<file path="src/rtl/word_serializer.sv">
// Parallel-in, serial-out stage with a valid/ready input handshake.
// Emits an accepted N-bit word one bit per clock, MSB-first or LSB-first.
module word_serializer #(
  parameter int unsigned N  = 32,
  parameter int unsigned CW = $clog2(N)
) (
  input  logic         clk,
  input  logic         clr,
  input  logic         in_valid,
  output logic         in_ready,
  input  logic [N-1:0] in_data,
  input  logic         in_dir,
  output logic         ser_out,
  output logic         ser_valid,
  output logic         frame_start,
  output logic         frame_done
);

  typedef enum logic [0:0] {StIdle, StShift} state_e;

  state_e        state_q, state_d;
  logic [N-1:0]  sreg_q, sreg_d;
  logic [CW-1:0] cnt_q, cnt_d;
  logic          dir_q, dir_d;

  logic shifting;
  logic last_bit;
  logic accept;

  assign shifting = (state_q == StShift);
  assign last_bit = shifting && (cnt_q == CW'(N - 1));
  assign accept   = in_valid && in_ready;

  // The last-bit cycle also accepts, so frames can run back to back.
  assign in_ready    = (state_q == StIdle) || last_bit;
  assign ser_valid   = shifting;
  assign frame_start = shifting && (cnt_q == '0);
  assign frame_done  = last_bit;
  assign ser_out     = shifting && (dir_q ? sreg_q[N-1] : sreg_q[0]);

  always_comb begin
    state_d = state_q;
    sreg_d  = sreg_q;
    cnt_d   = cnt_q;
    dir_d   = dir_q;
    if (accept) begin
      state_d = StShift;
      sreg_d  = in_data;
      dir_d   = in_dir;
      cnt_d   = '0;
    end else if (shifting) begin
      sreg_d = dir_q ? {sreg_q[N-2:0], 1'b0} : {1'b0, sreg_q[N-1:1]};
      if (last_bit) begin
        state_d = StIdle;
        cnt_d   = '0;
      end else begin
        cnt_d = cnt_q + CW'(1);
      end
    end
  end

  always_ff @(posedge clk) begin
    if (clr) begin
      state_q <= StIdle;
      sreg_q  <= '0;
      cnt_q   <= '0;
      dir_q   <= 1'b0;
    end else begin
      state_q <= state_d;
      sreg_q  <= sreg_d;
      cnt_q   <= cnt_d;
      dir_q   <= dir_d;
    end
  end

endmodule

</file>
<file path="config.mk">
export PLATFORM = ihp-sg13g2
export DESIGN_NAME = word_serializer
export DESIGN_NICKNAME = d
export VERILOG_FILES = /design/src/rtl/word_serializer.sv
export SDC_FILE = /design/constraint.sdc
export NUM_CORES = 1
export LEC_CHECK = 0
export BUFFER_PORTS_ARGS = -buffer_cell sg13g2_buf_2
export CORE_MARGIN = 20
export CORE_UTILIZATION = 53
export CTS_CLUSTER_DIAMETER = 150
export CTS_CLUSTER_SIZE = 5
export DETAILED_ROUTE_END_ITERATION = 10
export MAX_ROUTING_LAYER = Metal4
export PLACE_DENSITY = 0.79
export SYNTH_ARGS = -nofsm -noshare
export SYNTH_HDL_FRONTEND = slang
export SYNTH_SLANG_ARGS = --single-unit
</file>
<file path="constraint.sdc">
create_clock -name clk -period 1 [get_ports clk]
set_input_delay 0.1 -clock clk [delete_from_list [all_inputs] [get_ports clk]]
set_output_delay 0.1 -clock clk [all_outputs]
set_load 0.005 [all_outputs]
</file>
Word level (Yosys, flattened, before mapping)
Index checks and enable logic that the tools add are counted.
{"block": "word_totals", "wordCells": 23, "input_bits": 36, "output_inout_bits": 5, "reg_bits": 39}
{"block": "classes", "eq_ne": 1, "mux": 8, "add_sub_neg": 1, "n_bitwise": 1, "reduce_logical": 8}
{"cell": "two-way mux 32 bit", "count": 3}
{"cell": "adder 5 x 1 -> 5 bit (second input constant)", "count": 1}
{"cell": "equality test 5 bit (second input constant)", "count": 1}
{"cell": "logical NOT 5 bit", "count": 1}
{"cell": "two-way mux 5 bit", "count": 1}
{"cell": "logical AND 1 bit", "count": 4}
{"cell": "two-way mux 1 bit", "count": 4}
{"cell": "nonzero test 2 bit", "count": 1}
{"cell": "OR reduction 2 bit", "count": 1}
{"cell": "logical OR 1 bit", "count": 1}
{"cell": "inverter 1 bit", "count": 1}

Depth between registers and ports, before layout
Gate-level depths: netlist of run 1.
{"block": "logic_depth", "ltp_word": 5, "depth_mapped": 7}

Least setup slack after synthesis of run 1
OpenSTA, ideal clock, no wires.
{"block": "synth_path", "path_type": "flip-flop to flip-flop", "from": "register cnt_q[0]", "to": "register sreg_q[28]", "n_path_buf": 2, "stages_incl_launch_ff": 7, "required_time_ns": 0.880, "slack_ns": 0.041, "setup_time_ns": 0.120, "arrival_time_ns": 0.839, "cell_sequence": "dfrbpq_1 -> and4_2 -> a21o_2 -> buf_8 -> buf_16 -> nand3b_1 -> nand3_1"}
{"block": "synth_via", "elab_chain_cells": 5}
{"item": "start: declaration", "line": "23", "rtl": "logic [CW-1:0] cnt_q, cnt_d;"}
{"item": "start signal: assignment", "line": "71", "rtl": "cnt_q <= cnt_d;"}
{"item": "equality test 5 bit *", "line": "31", "rtl": "assign last_bit = shifting && (cnt_q == CW'(N - 1));"}
{"item": "logical AND 1 bit *", "line": "31"}
{"item": "logical OR 1 bit *", "line": "35", "rtl": "assign in_ready = (state_q == StIdle) || last_bit;"}
{"item": "logical AND 1 bit *", "line": "32", "rtl": "assign accept = in_valid && in_ready;"}
{"item": "two-way mux 32 bit or nonzero test 2 bit (tied branches)"}
{"item": "end signal: assignment", "line": "70", "rtl": "sreg_q <= sreg_d;"}
{"item": "end: declaration", "line": "22", "rtl": "logic [N-1:0] sreg_q, sreg_d;"}
Mark *: on every way between the ends. The rest lies on a longest branch, timed or not.
A chain may end at the register's enable or synchronous reset.

Final worst setup path of run 1
{"block": "layout_path", "from": "register cnt_q[3]", "to": "register sreg_q[24]"}
Same word-level chain as after synthesis.

==> results of run 1 <==
-- cell type report --
cell class,instances,share of cell area
tie,39,0.0478
clock buffer,9,0.0221
timing repair buffer,100,0.177
inverter,3,0.00306
clock inverter,1,0.000919
multi-input combinational,214,0.425
sequential,39,0.324
-- sequential cells by signal, summed over array words and instances, names as in the netlist --
register / count
sreg_q: 32
ser_valid: 1
cnt_q: 5
dir_q: 1
-- where the power goes --
part,internal [mW],total (mW),switching [mW]
combinational,0.276,0.510,0.234
clock,0.333,0.694,0.362
sequential,2.23,2.29,0.0539
-- worst register-to-register path, stage delays in order (launching register included) --
cell and delay [ns]:
dfrbpq_2 0.19, and2_2 0.12, buf_1 0.14, a21o_2 0.19, buf_4 0.14, nand3b_1 0.10, nand3_1 0.05
-- logic make-up (layout without fill, tap and decap cells) --
kind of cell	after synthesis	after routing	share of synthesized area
mux	30	30	0.114
other cells	1	39	0.00153
buf+inv	29	113	0.0698
simple gates	160	160	0.359
flops	39	39	0.402
xor+xnor	4	4	0.0122
compound gates	20	20	0.0419
-- metal layers --
layer	up-vias	track usage	wire [µm]
Metal4	0	0.000527	508
Metal5	-	-	0
Metal3	74	0.110	3820
Metal1	1244	-	-
Metal2	1041	0.202	5200
-- what timing repair did --
| item | CTS | global route |
|---|---|---|
| pin swaps | 4 | 5 |
| gates resized for setup | 18 | 5 |
| setup buffers | 4 | 8 |
| setup endpoints to repair | 8 | 37 |
-- how the worst max path moves through the flow --
stage,cells after the start,from,slack [ns],to
floorplan,6,cnt_q[0],0.04,sreg_q[28]
global placement,6,in_valid,0.02,sreg_q[0]
detailed placement,6,in_valid,-0.01,sreg_q[5]
CTS,5,cnt_q[2],-0.04,in_ready
global route,6,cnt_q[3],-0.12,sreg_q[24]
finish,6,cnt_q[3],-0.04,sreg_q[24]
-- metrics by stage --
step | setup TNS, ns | total power, mW | instance area (µm²) | worst slack, ns
after floorplan | 0 | 2.63 | 5030 | 0.0409
after global placement | 0 | 2.76 | 5560 | 0.0181
after detailed placement | -0.0265 | 2.78 | 5560 | -0.0136
after CTS | -0.0899 | 3.49 | 5820 | -0.0435
after global routing | -3.03 | 3.62 | 5920 | -0.115
final | -0.524 | 3.49 | 5920 | -0.0372
-- layout by cell type, fill, tap and decap left out, types with 12 or more instances in the layout --
master    instances
buf_2            45
nand3b_1         22
dfrbpq_1         34
buf_1            37
nand3_1          44
nand2_1          27
tiehi            39
buf_8            12
mux2_1           30
buf_4            15
==> out/summary.txt, run 1 <==
PortBufs - 40
CP cell instances - and2_2 -> buf_1 -> a21o_2 -> buf_4 -> nand3b_1 -> nand3_1
WS Path Type - reg2reg
final hold vios - 0
Pre-antenna DRT Iters - 4
DR iter-0 viols - 176
Syn. warnings - 1
DR vias/cell - 5.82
crit-path leading delay family - buffers and inverters
Well Taps - 0
die area - 18,200 µm²
Data required, critical path - 1.11 ns
chip height - 135 µm
clk buf depth - 2
initial core utilization - 0.555
antenna violations before repair - 0
maximum vdd drop - 6.30 mV
top-area cell type share of the netlist area - 0.402
Worst setup EP type - flop
first-pass GRT wire length - 15,200 µm
CP Buf/Inv Count - 2
final worst slack - -0.0372 ns
static leakage - 202 nW
pwr dens - 590 nW/µm²
Final Cycle Share - 1.04
R2R Setup Slk - -0.04 ns
GP Congestion - 0.592
GR Overflow Total - 0
Final Skew - 0.00600 ns
status - complete, but fails checks
antenna diode count - 0
crit start category - flop
P&R area growth vs syn - 24.4%
Post-Route WL - 9530 µm
Final Max Slew Viols - 0
Multi-input gate area - 2520 µm²
number of H-tree levels - 3
sequential share of the synthesized area - 0.402
antenna viol nets, final - 0
DR vias - 2,359
post-synthesis register bit count - 39
CP Max Fanout - 8
max-fanout violation count - 0
Netlist cell types - 33
Slew HR - 0.868
TritonCTS clock tree - built
min-delay src - in_data[2]
DRC Markers - 0
overall global routing resource usage - 0.105
fillers - 414
CP peak stage delay - 0.19 ns
Post-DP HPWL - 7150 µm
Synth area leaders - dfrbpq_1 (40%), mux2_1 (11%), nand3_1 (8.4%), nand3b_1 (5.9%), nand2_1 (4.4%)
Hold Buf Count CTS - 0
Nets - 442
worst skew pair latency - 0.23 ns
post-layout min period - 1.04 ns
Peak Freq - 964 MHz
worst reg2reg endpoint - sreg_q[24]
Worst-Margin Slew - 0.330 ns
vias in the first global route - 2,444
RSZ-0062 raised after global routing - true
Gate Count Post-Synth - 283
Hold Path Class - in2reg
clock slew at reported path FFs - 0.04 ns
CTS Root Cell - buf_4
worst hold slack - 0.0435 ns
slowest cell on the critical path - dfrbpq_2
CTS sink count - 39
Cell Area, Synth - 4760 µm²
Die W - 135 µm
row count - 24
Final setup viols - 24
CP Data Arrival Time - 1.15 ns
io pins - 41
maxcap violations - 0
Routed WL per cell - 23.5 µm
Synth Flop Type - dfrbpq_1
area leader, netlist - dfrbpq_1
maximum number of pins on one net before global-route repair - 9
top-count cell post-synth - nand3_1
Core ar. - 8580 µm²
Layout Utilization - 0.690
Layout Cells excl Fill - 405
Syn Area/Cell - 16.8 µm²
share of cells above drive strength 1 - 0.259
cts bufs inserted - 9
Hold EP - sreg_q[2]
Worst Hold Depth - 3
Synth top cells by count - nand3_1 (44), dfrbpq_1 (39), mux2_1 (30)
Placed Cells - 383
cell count of the worst reg-to-reg path - 6
register area - 1920 µm²
failing checks - negative setup slack
Reg-to-Reg Start - cnt_q[3]
Note: power is estimated with default switching activity, not from simulation.
==> inputs of run 2 (changes only) <==
--- a/config.mk
+++ b/config.mk
@@ -13,6 +13,7 @@
 export DETAILED_ROUTE_END_ITERATION = 10
 export MAX_ROUTING_LAYER = Metal4
 export PLACE_DENSITY = 0.79
+export SKIP_LAST_GASP = 1
 export SYNTH_ARGS = -nofsm -noshare
 export SYNTH_HDL_FRONTEND = slang
 export SYNTH_SLANG_ARGS = --single-unit
==> out/summary.txt, run 2 (synthesis results as in run 1) <==
status - complete, but fails checks
Setup Slack @ Placement - -0.0136 ns (unchanged)
chip height - 135 µm (unchanged)
Data required, critical path - 1.10 ns (about the same)
setup TNS - -0.685 ns (-0.161 ns)
register area - 1920 µm² (about the same)
Well Taps - 0 (unchanged)
TritonCTS clock tree - built
Worst-Margin Slew - 0.326 ns (-0.00433 ns)
GR Overflow Total - 0 (unchanged)
Final Max Slew Viols - 0 (unchanged)
Layout Utilization - 0.702 (+0.0118)
antenna viol nets, final - 0 (unchanged)
wl on Metal2 - 5220 µm (+0.50%)
Peak Freq - 940 MHz (-2.5%)
maxcap violations - 0 (unchanged)
pwr dens - 581 nW/µm² (-1.4%)
WS Path Type - reg2reg
CTS Root Cell - buf_4
antenna diode count - 0 (unchanged)
Metal4 routed WL - 280 µm (-45%)
Pre-antenna DRT Iters - 4 (unchanged)
final hold vios - 0 (unchanged)
vias in the first global route - 2,445 (+0.041%)
Multi-input gate area - 2530 µm² (+0.58%)
Worst setup EP type - flop
Hold Buf Count CTS - 0 (unchanged)
DR vias/cell - 5.73 (-1.6%)
commonest non-fill, non-tap cell in the layout - buf_2
worst hold slack - 0.0388 ns (-0.00473 ns)
max-fanout violation count - 0 (unchanged)
row count - 24 (unchanged)
number of H-tree levels - 3 (unchanged)
max reg flops - 32 (unchanged)
largest registers - sreg_q (32), cnt_q (5)
Post-DP HPWL - 7150 µm (unchanged)
GP Congestion - 0.592 (unchanged)
worst skew pair latency - 0.24 ns (about the same)
Routed WL per cell - 22.9 µm (-2.6%)
CP Max Fanout - 6 (-2)
DRC Markers - 0 (unchanged)
final worst slack - -0.0640 ns (-0.0268 ns)
share of cells above drive strength 1 - 0.266 (+0.00659)
io pins - 41 (unchanged)
Final Cycle Share - 1.06 (+0.0268)
RSZ-0062 raised after global routing - true
Most flops, register - sreg_q
maximum vdd drop - 6.41 mV (+1.8%)
initial core utilization - 0.555 (unchanged)
static leakage - 199 nW (-1.4%)
crit start category - flop
failing checks - negative setup slack
fillers - 403 (-2.7%)
overall global routing resource usage - 0.104 (-0.000713)
Final setup viols - 31 (+29%)
Hold Path Class - in2reg
Slew HR - 0.870 (+0.00173)
clock slew at reported path FFs - 0.04 ns (about the same)
Die W - 135 µm (unchanged)
DR iter-0 viols - 147 (-16%)
clk buf depth - 2 (unchanged)
die area - 18,200 µm² (unchanged)
Core ar. - 8580 µm² (unchanged)
cts bufs inserted - 9 (unchanged)
post-layout min period - 1.06 ns (+0.0268 ns)
maximum number of pins on one net before global-route repair - 9 (unchanged)
most frequent cells in the layout - buf_2 (46), nand3_1 (44), tiehi (39), buf_1 (39), dfrbpq_1 (35)
Post-Route WL - 9390 µm (-1.4%)
PortBufs - 40 (unchanged)
Final Skew - 0.00718 ns (+0.00118 ns)
DR vias - 2,351 (-0.34%)
CP Data Arrival Time - 1.17 ns (+0.02 ns)
Nets - 447 (+1.1%)
CTS sink count - 39 (unchanged)
Metal3 WL post-DR - 3890 µm (+1.7%)
first-pass GRT wire length - 15,100 µm (-0.62%)
antenna violations before repair - 0 (unchanged)
P&R area growth vs syn - 26.6%
-- run 2: layout make-up --
cell class              count  area share
multi-input cells         214       0.420
flip-flops and latches     39       0.318
repair buffers            105       0.189
tie cells                  39      0.0470
clock buffers               9      0.0217
inverters                   3     0.00301
clock inverters             1    0.000904
-- run 2: final timing paths --
| kind | from | endpoint | slack [ns] | depth (start not counted) |
|---|---|---|---|---|
| min reg2reg | sreg_q[20] | sreg_q[20] | 0.34 | 2 |
| min | in_dir | dir_q | 0.04 | 3 |
| max reg2reg | cnt_q[3] | dir_q | -0.06 | 7 |
| max | cnt_q[3] | dir_q | -0.06 | 7 |
-- run 2: power breakdown --
group	total, mW	switching, mW	internal [mW]
sequential	2.28	0.0530	2.23
clock	0.699	0.367	0.333
combinational	0.517	0.235	0.282
-- run 2: timing repair --
action | 4_1_cts | 5_1_grt
setup buffers | 4 | 13
pin swaps | 4 | 15
hold endpoints to repair | 0 | 0
endpoints found under the setup margin | 8 | 37
resized for setup | 15 | 17
-- run 2: critical path, stage by stage (launching register included) --
cell      delay, ns
dfrbpq_2       0.19
and2_2         0.10
buf_1          0.09
buf_8          0.08
a21o_2         0.20
buf_8          0.11
or2_1          0.10
a21oi_1        0.07
-- run 2: through the flow --
stage	instance area (µm²)	instances	total power, mW
finish	6020	410	3.50
global route	6020	410	3.63
CTS	5800	397	3.49
detailed placement	5560	383	2.78
global placement	5560	383	2.76
floorplan	5030	321	2.63
-- run 2: metal layers --
| metal | GRT usage | vias to the layer above | part of all wire |
|---|---|---|---|
| Metal2 | 0.201 | 1045 | 0.56 |
| Metal1 | - | 1249 | - |
| Metal3 | 0.109 | 57 | 0.41 |
| Metal5 | - | - | 0 |
| Metal4 | 0.000527 | 0 | 0.030 |
==> inputs of run 3 (changes only) <==
--- a/config.mk
+++ b/config.mk
@@ -7,12 +7,12 @@
 export LEC_CHECK = 0
 export BUFFER_PORTS_ARGS = -buffer_cell sg13g2_buf_2
 export CORE_MARGIN = 20
-export CORE_UTILIZATION = 53
+export CORE_UTILIZATION = 58
 export CTS_CLUSTER_DIAMETER = 150
 export CTS_CLUSTER_SIZE = 5
 export DETAILED_ROUTE_END_ITERATION = 10
 export MAX_ROUTING_LAYER = Metal4
-export PLACE_DENSITY = 0.79
+export PLACE_DENSITY = 0.82
 export SKIP_LAST_GASP = 1
 export SYNTH_ARGS = -nofsm -noshare
 export SYNTH_HDL_FRONTEND = slang
==> constraint.sdc (replaced) <==
create_clock -name clk -period 1.05 [get_ports clk]
set_input_delay 0.105 -clock clk [delete_from_list [all_inputs] [get_ports clk]]
set_output_delay 0.105 -clock clk [all_outputs]
set_load 0.005 [all_outputs]
==> out/summary.txt, run 3 (synthesis results as in run 1) <==
antenna violations before repair - 0 (unchanged)
P&R area growth vs syn - 22.4%
Hold Buf Count CTS - 0 (unchanged)
Final Cycle Share - 0.985 (-0.0786)
antenna diode count - 0 (unchanged)
overall global routing resource usage - 0.104 (+0.000415)
Final Max Slew Viols - 0 (unchanged)
Routed WL per cell - 23.2 µm (+1.4%)
Die W - 131 µm (-3.1%)
Worst-Margin Slew - 0.225 ns (-0.100 ns)
Metal4 routed WL - 382 µm (+36%)
CP Data Arrival Time - 1.14 ns (-0.03 ns)
CTS Root Cell - buf_4
Final Skew - 0.00833 ns (+0.00115 ns)
max-fanout violation count - 0 (unchanged)
maxcap violations - 0 (unchanged)
WS Path Type - reg2reg
DR iter-0 viols - 192 (+31%)
clock slew at reported path FFs - 0.05 ns (about the same)
worst hold slack - 0.0516 ns (+0.0128 ns)
crit start category - flop
Slew HR - 0.910 (+0.0400)
maximum number of pins on one net before global-route repair - 9 (unchanged)
final worst slack - 0.0153 ns (+0.0794 ns)
die area - 17,000 µm² (-6.1%)
chip height - 131 µm (-3.1%)
Core ar. - 7850 µm² (-8.5%)
worst reg2reg endpoint - sreg_q[31]
R2R Setup Slk - 0.02 ns (+0.08 ns)
TritonCTS clock tree - built
wl on Metal2 - 5250 µm (+0.52%)
CP endpoint - sreg_q[31]
Metal3 WL post-DR - 3710 µm (-4.6%)
maximum vdd drop - 4.04 mV (-37%)
CP Buf/Inv Count - 1 (-2)
static leakage - 161 nW (-19%)
worst skew pair latency - 0.23 ns (about the same)
Levels on crit path - 5 (-2)
final instance area - 5820 µm² (-3.3%)
Post-Route WL - 9340 µm (-0.53%)
Layout Utilization - 0.742 (+0.0404)
Most flops, register - sreg_q
CTS sink count - 39 (unchanged)
min-delay src - in_data[2]
CP cell instances - and4_2 -> a21o_2 -> buf_2 -> nand3b_1 -> nand3_1
Reg-to-Reg Start - cnt_q[1]
antenna viol nets, final - 0 (unchanged)
slowest cell on the critical path - and4_2
post-layout min period - 1.03 ns (-0.0294 ns)
Final setup viols - 0 (-100%)
most frequent cells in the layout - buf_2 (55), nand3_1 (44), tiehi (39), dfrbpq_1 (34), buf_1 (33)
number of H-tree levels - 3 (unchanged)
row count - 23 (-4.2%)
first-pass GRT wire length - 14,600 µm (-3.1%)
Hold Path Class - in2reg
share of cells above drive strength 1 - 0.274 (+0.00778)
DRC Markers - 0 (unchanged)
cts bufs inserted - 9 (unchanged)
final hold vios - 0 (unchanged)
initial core utilization - 0.606 (+0.0518)
Peak Freq - 966 MHz (+2.8%)
crit-path leading delay family - simple AND/OR/NAND/NOR gates
DR vias - 2,324 (-1.1%)
GP Congestion - 0.629 (+6.4%)
CP peak stage delay - 0.22 ns (+0.02 ns)
Post-DP HPWL - 7170 µm (+0.17%)
cell count of the worst reg-to-reg path - 5 (-2)
PortBufs - 40 (unchanged)
status - completed
max reg flops - 32 (unchanged)
pwr dens - 567 nW/µm² (-2.4%)
CP Max Fanout - 6 (unchanged)
Nets - 439 (-1.8%)
register area - 1920 µm² (about the same)
vias in the first global route - 2,394 (-2.1%)
Worst Setup SP - cnt_q[1]
io pins - 41 (unchanged)
Multi-input gate area - 2530 µm² (about the same)
RSZ-0062 raised after global routing - true
Well Taps - 0 (unchanged)
Setup Slack @ Placement - 0.0324 ns (+0.0460 ns)
DR vias/cell - 5.78 (+0.82%)
Placement Cell Area - 5500 µm² (-0.98%)
clk buf depth - 2 (unchanged)
Worst setup EP type - flop
largest registers - sreg_q (32), cnt_q (5)
total power - 3.30 mW (-5.6%)
GR Overflow Total - 0 (unchanged)
Pre-antenna DRT Iters - 4 (unchanged)
fillers - 360 (-11%)
commonest non-fill, non-tap cell in the layout - buf_2
Data required, critical path - 1.16 ns (+0.06 ns)
-- run 3: timing repair --
item / in CTS / in global routing
pin swaps: 0 / 7
setup endpoints to repair: 4 / 24
setup buffers: 0 / 7
gates resized for setup: 6 / 21
-- run 3: worst min path at each step --
stage,endpoint,slack (ns),cells past startpoint
global route,sreg_q[2],0.04,3
finish,sreg_q[2],0.05,3
global placement,sreg_q[2],0.29,3
floorplan,sreg_q[2],0.21,2
CTS,sreg_q[2],0.04,3
detailed placement,sreg_q[2],0.29,3
-- run 3: per-stage QoR --
stage | setup TNS, ns | instances
after floorplan | 0 | 321
after global placement | 0 | 385
after detailed placement | 0 | 385
after CTS | -0.00768 | 395
after global routing | -0.162 | 402
final | 0 | 402
-- run 3: metal layers --
metal,share of wire,vias up,GRT usage
Metal4,0.041,0,0
Metal2,0.56,1025,0.201
Metal5,0,-,-
Metal1,-,1240,-
Metal3,0.40,59,0.110
-- run 3: report_power, final --
| group | internal, mW | switching (mW) |
|---|---|---|
| Clock | 0.317 | 0.335 |
| Sequential | 2.13 | 0.0521 |
| Combinational | 0.251 | 0.223 |
-- run 3: final cells by class --
type | count | area share
Timing Repair Buffer | 97 | 0.160
Inverter | 3 | 0.00343
Clock inverter | 1 | 0.000935
Clock buffer | 9 | 0.0224
Multi-Input combinational cell | 214 | 0.435
Tie cell | 39 | 0.0486
Sequential cell | 39 | 0.330
-- run 3: worst register-to-register path, stage delays in order, from the launching register on --
cell and delay [ns]:
dfrbpq_2 0.20, and4_2 0.22, a21o_2 0.19, buf_2 0.13, nand3b_1 0.11, nand3_1 0.07
